### config.mk
export PLATFORM = ihp-sg13g2
export DESIGN_NAME = event_trailer_gen
export DESIGN_NICKNAME = d
export VERILOG_FILES = /design/src/rtl/event_trailer_gen.sv
export SDC_FILE = /design/constraint.sdc
export NUM_CORES = 1
export LEC_CHECK = 0
export BUFFER_PORTS_ARGS = -buffer_cell sg13g2_buf_4
export CAP_MARGIN = 15
export CORE_MARGIN = 25
export CORE_UTILIZATION = 35
export CTS_BUF_LIST = sg13g2_buf_16
export DETAILED_ROUTE_END_ITERATION = 10
export GPL_TIMING_DRIVEN = 0
export PLACE_DENSITY_LB_ADDON = 0.12
export SYNTH_ARGS = -nofsm -noshare
export SYNTH_HDL_FRONTEND = slang
export SYNTH_SLANG_ARGS = --single-unit
### constraint.sdc
create_clock -name clock -period 1.35 [get_ports clock]
set_input_delay 0.3375 -clock clock [delete_from_list [all_inputs] [get_ports clock]]
set_output_delay 0.3375 -clock clock [all_outputs]
set_load 0.02 [all_outputs]
### src/rtl/event_trailer_gen.sv
`default_nettype none
// +----------------------------------------------------------------------------+
// | Module      : event_trailer_gen                                            |
// | Description : Registered pass-through for 23-bit readout words that        |
// |               appends one parity/count/overflow trailer after each event.  |
// | Revision    : 1.0 - initial release                                        |
// +----------------------------------------------------------------------------+
module event_trailer_gen #(
  parameter int CNT_W = 16
) (
  input  logic        clock,
  input  logic        reset_n,
  input  logic [22:0] in_data,
  input  logic        in_valid,
  input  logic        in_eoe,
  output logic        in_ready,
  output logic [22:0] out_data,
  output logic        out_valid,
  output logic        out_last,
  input  logic        out_ready,
  output logic [15:0] event_count
);

  typedef enum logic [0:0] {
    S_DATA    = 1'b0,
    S_TRAILER = 1'b1
  } state_t;

  localparam logic [CNT_W-1:0] CNT_MAX = '1;

  state_t           state_q, state_d;
  logic [22:0]      out_data_q, out_data_d;
  logic             out_valid_q, out_valid_d;
  logic             out_last_q, out_last_d;
  logic [15:0]      event_count_q, event_count_d;
  logic             acc_q, acc_d;
  logic [CNT_W-1:0] cnt_q, cnt_d;
  logic             ovf_q, ovf_d;

  logic slot_free;
  logic in_xfer;

  always_comb begin
    slot_free     = ~out_valid_q | out_ready;
    in_ready      = (state_q == S_DATA) & slot_free;
    in_xfer       = in_valid & in_ready;

    state_d       = state_q;
    out_data_d    = out_data_q;
    out_valid_d   = out_valid_q;
    out_last_d    = out_last_q;
    event_count_d = event_count_q;
    acc_d         = acc_q;
    cnt_d         = cnt_q;
    ovf_d         = ovf_q;

    case (state_q)
      S_DATA: begin
        if (in_xfer) begin
          out_data_d  = in_data;
          out_valid_d = 1'b1;
          out_last_d  = 1'b0;
          acc_d       = acc_q ^ (^in_data);
          // Saturate rather than wrap so the trailer never under-reports.
          if (cnt_q != CNT_MAX) begin
            cnt_d = cnt_q + CNT_W'(1);
          end else begin
            ovf_d = 1'b1;
          end
          if (in_eoe) begin
            state_d = S_TRAILER;
          end
        end else if (slot_free) begin
          out_valid_d = 1'b0;
        end
      end
      S_TRAILER: begin
        if (slot_free) begin
          out_data_d    = {acc_q, ovf_q, 21'(cnt_q)};
          out_valid_d   = 1'b1;
          out_last_d    = 1'b1;
          acc_d         = 1'b0;
          cnt_d         = '0;
          ovf_d         = 1'b0;
          event_count_d = event_count_q + 16'd1;
          state_d       = S_DATA;
        end
      end
      default: begin
        state_d = S_DATA;
      end
    endcase
  end

  always_ff @(posedge clock or negedge reset_n) begin
    if (!reset_n) begin
      state_q       <= S_DATA;
      out_data_q    <= '0;
      out_valid_q   <= 1'b0;
      out_last_q    <= 1'b0;
      event_count_q <= '0;
      acc_q         <= 1'b0;
      cnt_q         <= '0;
      ovf_q         <= 1'b0;
    end else begin
      state_q       <= state_d;
      out_data_q    <= out_data_d;
      out_valid_q   <= out_valid_d;
      out_last_q    <= out_last_d;
      event_count_q <= event_count_d;
      acc_q         <= acc_d;
      cnt_q         <= cnt_d;
      ovf_q         <= ovf_d;
    end
  end

  assign out_data    = out_data_q;
  assign out_valid   = out_valid_q;
  assign out_last    = out_last_q;
  assign event_count = event_count_q;

endmodule
`default_nettype wire

## Word level (Yosys, flattened, before mapping)

Index checks and enable logic that the tools add are counted.

| word-level totals | value |
|---|---|
| flip-flop bits (word level) | 60 |
| bits of input ports | 28 |
| output and inout port bits | 42 |

| operators by class | value |
|---|---|
| $add $sub $neg | 2 |
| eq/ne operators | 6 |
| multiplexer cells | 22 |
| bitwise operators | 6 |
| reduce and logical (&&, ||, !) cells | 6 |

Operator list:

| operator | count |
|---|---|
| $mux W16 | 3 |
| $mux W23 | 2 |
| $pmux W23 S2 | 1 |
| $add A16 B1 Y16 const B | 2 |
| $pmux W16 S2 | 1 |
| $reduce_xor A23 Y1 | 1 |
| $ne A16 B16 Y1 const B | 1 |
| $mux W1 | 10 |
| $pmux W1 S2 | 5 |
| $reduce_and A2 Y1 | 3 |
| $reduce_and A3 Y1 | 2 |
| $ne A2 B1 Y1 const B | 2 |
| $ne A2 B2 Y1 const B | 2 |
| $ne A3 B3 Y1 const B | 1 |
| $and A1 B1 Y1 | 2 |
| $not A1 Y1 | 2 |
| $or A1 B1 Y1 | 1 |
| $xor A1 B1 Y1 | 1 |

## Depth between registers and ports, before layout

Gate-level depths: netlist (run 1).

| logic depth | value |
|---|---|
| depth in word-level cells | 6 |
| gate-level depth with buffers | 8 |
| gate-level depth less buffers | 6 |

## Worst setup path after synthesis (run 1)

OpenSTA, ideal clock, no wires.

| timing path | value |
|---|---|
| path type | input to register |
| start | in out_ready |
| end | reg event_count_q[15] (netlist: event_count[15]) |
| setup time | 0.125 ns |
| data arrival time | 1.288 ns |
| setup slack | -0.062 ns |
| cell stages on the path | 6 |
| path buffers | 0 |
| cell sequence | nand2b_2 -> nand4_1 -> nor4_2 -> nand4_1 -> nor3_2 -> xor2_1 |

| between the ends | value |
|---|---|
| longest elaborated chain between the ends | 2 |

Ends and longest elaborated chain:

| item | line | text |
|---|---|---|
| start, declared | 20 | `input logic out_ready,` |
| $or A1 B1 Y1 | 44 | `slot_free = ~out_valid_q \| out_ready;` |
| $reduce_and A2 Y1 (no line) | n/a |  |
| end signal, assigned | 110 | `event_count_q <= event_count_d;` |
| end, declared | 35 | `logic [15:0] event_count_q, event_count_d;` |

Every way passes these cells.
A chain may end at the register's enable or synchronous reset.

## Final worst setup path (run 1)

Same ends and word-level chain as after synthesis.

==> results.yml, run 1 <==
grt:
  gr-usage-metal2_pct: 14.7
  metal4_usage_pct: 0
  grt_pass1_wl_mm: 19.4
  antenna_found_initial: 0
  grt_pass1_vias: 2791
  grt-busiest-layer: "Metal2"
  grt_max_degree: 17
  overflow: 0
  track_usage_pct: 5.79
  grtUsagemetal3_pct: 9.10
floorplan:
  die_w_um: 175
  rows: 32
  die_h_um: 175
  fp.dieArea_mm2: 0.0307
  tapCellCount: 0
  fp.coreArea_mm2: 0.0151
  ios: 70
  initial_utilization_pct: 36.4
clock_tree:
  clk_pin_slew_ns: 0.02
  cts_sinks: 60
  clock_path_buffers: 2
  root_buffer: "buf_16"
  tritoncts: "built"
  ctsHoldBuffers: 0
  htreeDepth: 4
  clk_latency_ns: 0.21
  cts_buffers: 17
worst_setup_path:
  setup.worst_path.end_class: "flop"
  r2r_start: "event_count[0]$_DFFE_PN0P_"
  reg2reg_slack_ns: 0.08
  crit_type: "in -> reg"
  cp.required_ns: 1.44
  cp.arrival_ns: 1.38
  cp-start-kind: "input port"
  r2r-end: "event_count[15]$_DFFE_PN0P_"
  reg2reg_depth: 7
  cp_max_fo: 3
sta:
  skew_ns: 0.00398
  worstMarginPinSlew_ns: 0.260
  fin_crit_sh_pct: 95.4
  setup_violations: 0
  timing.fmax_mhz: 776
  final_hold_viol_count: 0
  rsz0062_at_grt: "true"
  drv_fanout: 1
  maxSlewViolCount: 0
  holdWs_ns: 0.267
  relSlewSlack_pct: 89.6
  min_period_ns: 1.29
logic_synthesis:
  syn_inst: 329
  synth_nets: 357
  synth_top_area_cell: "dfrbpq_1"
  postSynthAreaPerCell_um2: 16.7
  yosysWarnings: 1
  syn_area_mm2: 0.00550
  synthTopCellsByArea: "dfrbpq_1, xnor2_1, o21ai_1"
  synth_ff_type: "dfrbpq_1"
  synth_top_area_share_pct: 53.5
  yosys-top-cells-count: "dfrbpq_1, nand2_1, o21ai_1"
  synth.distinct_cells: 26
  ys_ff_latch: 60
  synth.most_common_cell: "dfrbpq_1"
  seq_area_frac_synth_pct: 53.5
route:
  drc: 0
  first_pass_iters: 4
  dr_total_vias: 2659
  routed_via_density: 5.67
  wl_per_cell_um: 27.3
  drt_iter0_markers: 109
  ant_nets: 0
  wirelength_mm: 12.8
min_path:
  hold_depth: 1
  worstHoldPathType: "reg -> reg"
  whs_endpoint: "event_count[15]$_DFFE_PN0P_"
  min-delay-start: "event_count[15]$_DFFE_PN0P_"
status:
  status: "finished with violations"
  violations: "max-fanout violations"
final_layout:
  layoutNonFillerInstCount: 469
  antenna_cells: 0
  layout-drive-gt1-share_pct: 26.2
  nets: 495
  final_util_pct: 51.8
  syn_to_final_growth_pct: 42.3
place:
  io_buffer_count: 69
  dp_hpwl_mm: 10.1
  dp.cells: 420
  place.gp.congestion: 0.505
power:
  total_power_uw: 7110
  ir_drop_mv: 20.4
  p_per_area_mw_per_mm2: 909
  leakage_uw: 0.519
run:
  cap_violations: 0
[worst max-delay path by stage]
stage                                from  slack [ns]                     endpoint  cells after the start
6_report                        out_ready        0.06  event_count[15]$_DFFE_PN0P_                      9
5_1_grt        event_count[1]$_DFFE_PN0P_       -0.04  event_count[15]$_DFFE_PN0P_                      7
4_1_cts                         out_ready       0.001     out_data[12]$_DFFE_PN0P_                     10
3_5_place_dp                    out_ready       -0.56         cnt_q[2]$_DFFE_PN0P_                     12
3_3_place_gp                    out_ready       -0.27  event_count[15]$_DFFE_PN0P_                      7
2_1_floorplan                   out_ready       0.001  event_count[15]$_DFFE_PN0P_                      6
[layout make-up]
class,instances,area [µm²]
fill,847,7270
sequential,60,2960
multi-input combinational,238,2370
timing repair buffer,120,1470
clock buffer,17,771
buffer,13,134
inverter,17,92.5
clock inverter,4,21.8
[where the power goes]
group,total (µW),internal [µW],switching [µW]
combinational,1440,706,735
clock,2490,1820,669
sequential,3180,2950,232
total,7110,5470,1640
[repair_timing]
item / in CTS / in global routing
pin swaps: 9 / 14
setup buffers: 11 / 19
gates resized for setup: 25 / 17
setup endpoints to repair: 36 / 32
[metal layers]
metal | wire [µm] | up-vias
Metal5 | 0 | -
Metal4 | 166 | 0
Metal3 | 5590 | 26
Metal2 | 7040 | 1193
Metal1 | - | 1440
[placed cells by master (no fill, tap or decap), types with 15 or more instances in the layout]
cell	instances
and2_1	15
nand3_1	15
buf_4	73
nand2_1	46
buf_1	49
inv_1	21
o21ai_1	39
dfrbpq_1	47
xnor2_1	34
buf_16	17
a21oi_1	33
[through the flow]
stage	cell area (µm²)	worst slack (ns)	setup TNS, ns
after floorplan	5500	0.00124	0
after global placement	6500	-0.272	-7.21
after detailed placement	6660	-0.557	-15.37
after CTS	7640	0.00143	0
after global routing	7820	-0.0367	-0.0642
final	7820	0.0615	0
[cell families (layout without fill, tap and decap cells)]
kind of cell	after synthesis	in the layout	share of synthesized area, %
AO/OA/AOI/OAI	79	79	13.4
XOR/XNOR	39	39	10.3
buffers and inverters	31	171	3.89
flip-flops	60	60	53.5
multiplexers	1	1	0.330
AND/OR/NAND/NOR	119	119	18.6
[registers in the layout, indices dropped and copies added, names as in the netlist]
register     flops
out_data        23
ovf_q            1
out_last         1
state_q          1
cnt_q           16
event_count     16
acc_q            1
out_valid        1
[worst max-delay path, stage by stage]
cell and delay [ns]:
buf_4 0.07, nand2b_2 0.09, buf_8 0.07, nand4_1 0.16, nor4_2 0.18, nand4_1 0.14
buf_2 0.12, nor3_2 0.10, xor2_1 0.11
No activity file was read; power rests on OpenSTA's default activity.
==> run 2, diff against run 1 <==
SETUP_SLACK_MARGIN = 0.5   (was not set)
==> run 2 against run 1 <==
Against the previous run:
- the run still ends with max-fanout violations unresolved
- sequential share of layout area shrank 7.5 points
- die area did not move
- hold slack better by 0.018 ns
- routed wire length grew 20%
- largest power group unchanged
- total power rose by 16%
- core utilization rose by 14 points
- critical endpoint is now cnt_q[10]$_DFFE_PN0P_
- first-iteration DRC count up 26%
- via count up 16%
==> results.yml, run 2 (synthesis gave the netlist of run 1 again) <==
place:
  dp.cells: 420
  dp_slack_ns: -0.753
  place.gp.congestion: 0.511
  dp_hpwl_mm: 10.1
  dpl-instance-area_mm2: 0.00696
  io_buffer_count: 69
sta:
  rsz0062_at_grt: "true"
  worstMarginPinSlew_ns: 0.256
  skew_ns: 0.00931
  setup_violations: 0
  holdWs_ns: 0.285
  timing.final.ws_setup_ns: 0.0661
  fin_crit_sh_pct: 95.1
  relSlewSlack_pct: 89.8
  timing.fmax_mhz: 779
  final_hold_viol_count: 0
  drv_fanout: 1
  min_period_ns: 1.28
  maxSlewViolCount: 0
min_path:
  worstHoldPathType: "reg -> reg"
  whs_endpoint: "ovf_q$_DFFE_PN0P_"
  hold_depth: 2
  min-delay-start: "ovf_q$_DFFE_PN0P_"
power:
  p_per_area_mw_per_mm2: 825
  leakage_uw: 0.439
  ir_drop_mv: 10.8
  total_power_uw: 8250
route:
  first_pass_iters: 4
  dr_total_vias: 3095
  drc: 0
  ant_nets: 0
  routed_via_density: 5.46
  drt_iter0_markers: 137
  wl_per_cell_um: 27.0
  wirelength_mm: 15.3
grt:
  grt_pass1_wl_mm: 21.4
  grt_pass1_vias: 3070
  track_usage_pct: 6.35
  grt_max_degree: 17
  antenna_found_initial: 0
  overflow: 0
worst_setup_path:
  cp.arrival_ns: 1.38
  critPathMaxStageDelay_ns: 0.19
  crit_type: "reg -> reg"
  cp.required_ns: 1.45
  setup.worst_path.end_class: "flop"
  crit_slowest_cell: "dfrbpq_2"
  cp_max_fo: 4
  cp-start-kind: "flop"
  crit_start: "cnt_q[0]$_DFFE_PN0P_"
  reg2reg_slack_ns: 0.07
  r2r-end: "cnt_q[10]$_DFFE_PN0P_"
  r2r_start: "cnt_q[0]$_DFFE_PN0P_"
  cp_cell_sequence: "nand4_1 > buf_1 > buf_2 > buf_8 > buf_1 > nor2_2 > nand4_1 > mux2_1 > a22oi_1 > inv_1"
  reg2reg_depth: 10
floorplan:
  rows: 32
  fp.dieArea_mm2: 0.0307
  ios: 70
  initial_utilization_pct: 36.4
  fp.coreArea_mm2: 0.0151
  die_h_um: 175
  tapCellCount: 0
  die_w_um: 175
clock_tree:
  clk_pin_slew_ns: 0.02
  tritoncts: "built"
  cts_sinks: 60
  root_buffer: "buf_16"
  clk_latency_ns: 0.21
  clock_path_buffers: 2
  htreeDepth: 4
  cts_buffers: 17
run:
  cap_violations: 0
final_layout:
  syn_to_final_growth_pct: 81.9
  nets: 583
  antenna_cells: 0
  final_common_cell: "buf_1"
  final_area_mm2: 0.0100
  layoutNonFillerInstCount: 567
  layout-drive-gt1-share_pct: 42.7
  largest_reg_flops: 23
  mostFrequentLayoutCells: "buf_1, buf_8, dfrbpq_2"
status:
  violations: "max-fanout violations"
  status: "finished with violations"
[run 2: changes by cell type in the layout (fill, tap and decap cells not counted), moves of 29 or more]
cell,previous run,this run
dfrbpq_2,13,53
nand2_1,46,17
buf_4,73,28
buf_1,49,96
dfrbpq_1,47,7
buf_8,6,59
nand2_2,1,30
[run 2: repair_timing]
item                                    4_1_cts  5_1_grt
hold buffers                                  0        0
endpoints found under the setup margin      152      115
setup buffers                                63       53
pin swaps                                    25       28
resized for setup                           152       51
[run 2: worst max path at each step]
| stage | end | cells after the start |
|---|---|---|
| 2_1_floorplan | event_count[15]$_DFFE_PN0P_ | 6 |
| 3_3_place_gp | event_count[15]$_DFFE_PN0P_ | 7 |
| 3_5_place_dp | cnt_q[7]$_DFFE_PN0P_ | 11 |
| 4_1_cts | cnt_q[12]$_DFFE_PN0P_ | 10 |
| 5_1_grt | cnt_q[14]$_DFFE_PN0P_ | 11 |
| 6_report | cnt_q[10]$_DFFE_PN0P_ | 10 |
[run 2: per-stage QoR]
step           setup TNS, ns  util, %
6_report                   0     66.2
5_1_grt              -0.0786     66.2
4_1_cts                    0     60.3
3_5_place_dp          -19.06     46.1
3_3_place_gp           -1.12     45.1
2_1_floorplan              0        -
[run 2: final cells by class]
| cell class | instances | area (µm²) |
|---|---|---|
| repair buffers | 207 | 3160 |
| clock inverters | 14 | 76.2 |
| flip-flops and latches | 60 | 3040 |
| multi-input cells | 238 | 2520 |
| plain buffers | 14 | 332 |
| inverters | 17 | 105 |
| fillers | 704 | 5100 |
| clock buffers | 17 | 771 |
[run 2: routing by layer]
metal | vias to the layer above | wire, µm | GRT usage, % | part of all wire (%)
Metal1 | 1637 | - | - | -
Metal2 | 1397 | 8380 | 15.6 | 55
Metal3 | 59 | 6670 | 10.4 | 43
Metal4 | 2 | 274 | 0 | 1.8
Metal5 | - | 17 | 0 | 0.11
[run 2: worst max-delay path: cells and delay by family, from the launching register on]
kind                   cells  cell delay (ns)
AND/OR/NAND/NOR            3             0.39
AO/OA/AOI/OAI              1             0.07
buffers and inverters      5             0.36
flip-flops                 1             0.19
multiplexers               1             0.16
[run 2: where the power goes]
part           total (µW)  internal [µW]  switching, µW
logic                2470           1460           1010
registers            3210           2990            223
clock network        2570           1840            725
==> run 3, diff against run 2 <==
ABC_AREA = 1   (was not set)
clock period = 1.5 ns   (was 1.35 ns; I/O delays follow)
==> run 3 against run 2 <==
Against the previous run:
- the run ends with max-fanout violations, negative setup slack unresolved
- non-clock buffer count fell by 38
- die area rose by 0.63%
- synthesized cell count rose by 6.1%
- sequential share of layout area rose by 3.0 points
- first-iteration DRC count rose by 32%
- global-route usage barely moved
- critical path depth rose by 13
- critical path type unchanged
==> results.yml, run 3 <==
status:
  status: "finished with violations"
  violations: "max-fanout violations, negative setup slack"
logic_synthesis:
  yosys-top-cells-count: "dfrbpq_1, nand2_1, o21ai_1"
  synth_ff_type: "dfrbpq_1"
  synth_top_area_cell: "dfrbpq_1"
  yosysWarnings: 1
  postSynthAreaPerCell_um2: 15.9
  synth_top_area_share_pct: 53.0
  syn_inst: 349
  seq_area_frac_synth_pct: 53.0
  synth.most_common_cell: "dfrbpq_1"
  ys_ff_latch: 60
  synthTopCellsByArea: "dfrbpq_1, nand2_1, xnor2_1"
  synth_nets: 377
  syn_area_mm2: 0.00555
  synth.distinct_cells: 22
clock_tree:
  cts_sinks: 60
  clock_path_buffers: 2
  clk_latency_ns: 0.21
  root_buffer: "buf_16"
  cts_buffers: 17
  tritoncts: "built"
  htreeDepth: 4
  clk_pin_slew_ns: 0.02
final_layout:
  nets: 565
  syn_to_final_growth_pct: 59.5
  largest_reg_flops: 23
  final_common_cell: "buf_1"
  layout-drive-gt1-share_pct: 33.7
  mostFrequentLayoutCells: "buf_1, buf_4, dfrbpq_1"
  antenna_cells: 0
grt:
  overflow: 0
  antenna_found_initial: 0
  track_usage_pct: 6.31
  grt_max_degree: 17
  grt_pass1_vias: 3108
  grt_pass1_wl_mm: 21.5
worst_setup_path:
  cp.required_ns: 1.59
  cp_max_fo: 3
  crit_type: "reg -> reg"
  cp.arrival_ns: 1.91
  setup.worst_path.end_class: "flop"
  cp-start-kind: "flop"
route:
  dr_total_vias: 3000
  first_pass_iters: 4
  wirelength_mm: 14.2
  wl_per_cell_um: 25.9
  ant_nets: 0
  routed_via_density: 5.46
  drc: 0
  drt_iter0_markers: 181
sta:
  timing.final.ws_setup_ns: -0.316
  worstMarginPinSlew_ns: 0.241
  min_period_ns: 1.82
  rsz0062_at_grt: "true"
  fin_crit_sh_pct: 121
  drv_fanout: 1
  maxSlewViolCount: 0
  skew_ns: 0.00515
  final_hold_viol_count: 0
  timing.fmax_mhz: 551
  relSlewSlack_pct: 90.4
  tns_ns: -3.98
  setup_violations: 17
place:
  io_buffer_count: 69
  dp_hpwl_mm: 10.1
  dp_slack_ns: -0.613
  place.gp.congestion: 0.520
floorplan:
  tapCellCount: 0
  fp.dieArea_mm2: 0.0309
  fp.coreArea_mm2: 0.0152
  die_h_um: 176
  initial_utilization_pct: 36.6
  rows: 32
  die_w_um: 176
  ios: 70
power:
  p_per_area_mw_per_mm2: 758
  ir_drop_mv: 9.26
  leakage_uw: 0.473
run:
  cap_violations: 0
min_path:
  worstHoldPathType: "reg -> reg"
[run 3: cell families (layout without fill, tap and decap cells)]
kind of cell / Yosys count / in the layout / synth area share (%)
AO/OA/AOI/OAI: 49 / 49 / 8.54
XOR/XNOR: 34 / 34 / 8.90
buffers and inverters: 44 / 244 / 5.10
flip-flops: 60 / 60 / 53.0
multiplexers: 2 / 2 / 0.654
AND/OR/NAND/NOR: 160 / 160 / 23.8
[run 3: per-stage QoR]
stage	instance area [µm²]	power (µW)	instances	util, %	hold WS (ns)
after floorplan	5680	3460	349	-	0.268
after global placement	6690	4070	418	44.1	0.272
after detailed placement	6870	4110	443	45.3	0.278
after CTS	8610	6650	539	56.8	0.285
after global routing	8850	6980	549	58.4	0.300
final	8850	6710	549	58.4	0.279
[run 3: per-layer routing]
layer | GRT usage [%] | up-vias | wire [µm]
Metal1 | - | 1580 | -
Metal2 | 14.9 | 1328 | 6900
Metal3 | 10.7 | 92 | 6660
Metal4 | 0.0720 | 0 | 648
Metal5 | 0 | - | 0
[run 3: layout make-up]
cell class | instances | area, µm²
Multi-Input combinational cell | 245 | 2480
Sequential cell | 60 | 2950
Clock buffer | 17 | 771
Buffer | 14 | 292
Inverter | 30 | 187
Fill cell | 809 | 6310
Timing Repair Buffer | 169 | 2080
Clock inverter | 14 | 76.2
[run 3: worst max-delay path, cell delays in order (launching register included)]
cell and delay [ns]:
dfrbpq_2 0.19, inv_2 0.05, nor3_2 0.11, buf_1 0.09
buf_1 0.07, buf_1 0.08, buf_1 0.08, buf_1 0.06
buf_1 0.06, buf_1 0.07, buf_1 0.07, buf_1 0.07
buf_1 0.06, buf_1 0.06, buf_1 0.06, buf_2 0.08
nand2_2 0.05, inv_2 0.04, buf_2 0.08, buf_1 0.06
buf_1 0.07, nor3_2 0.03, nand3_1 0.04, nand2_1 0.05
[run 3: worst paths after layout]
check	from	endpoint	slack [ns]	depth (start not counted)
min in group asynchronous	reset_n	cnt_q[14]$_DFFE_PN0P_	0.50	2
min reg2reg	event_count[15]$_DFFE_PN0P_	event_count[15]$_DFFE_PN0P_	0.28	1
min	event_count[15]$_DFFE_PN0P_	event_count[15]$_DFFE_PN0P_	0.28	1
max in group asynchronous	reset_n	cnt_q[15]$_DFFE_PN0P_	0.60	4
max reg2reg	cnt_q[2]$_DFFE_PN0P_	cnt_q[4]$_DFFE_PN0P_	-0.32	23
max	cnt_q[2]$_DFFE_PN0P_	cnt_q[4]$_DFFE_PN0P_	-0.32	23
[run 3: power breakdown]
group          switching [µW]  internal, µW
Clock                     640          1660
Sequential                153          2650
Combinational             748           856
Total                    1540          5160
[run 3: timing repair]
item,4_1_cts,5_1_grt
endpoints found under the setup margin,71,71
setup buffers,65,10
pin swaps,31,23
resized for setup,66,34
hold buffers,0,0
cloned,0,0
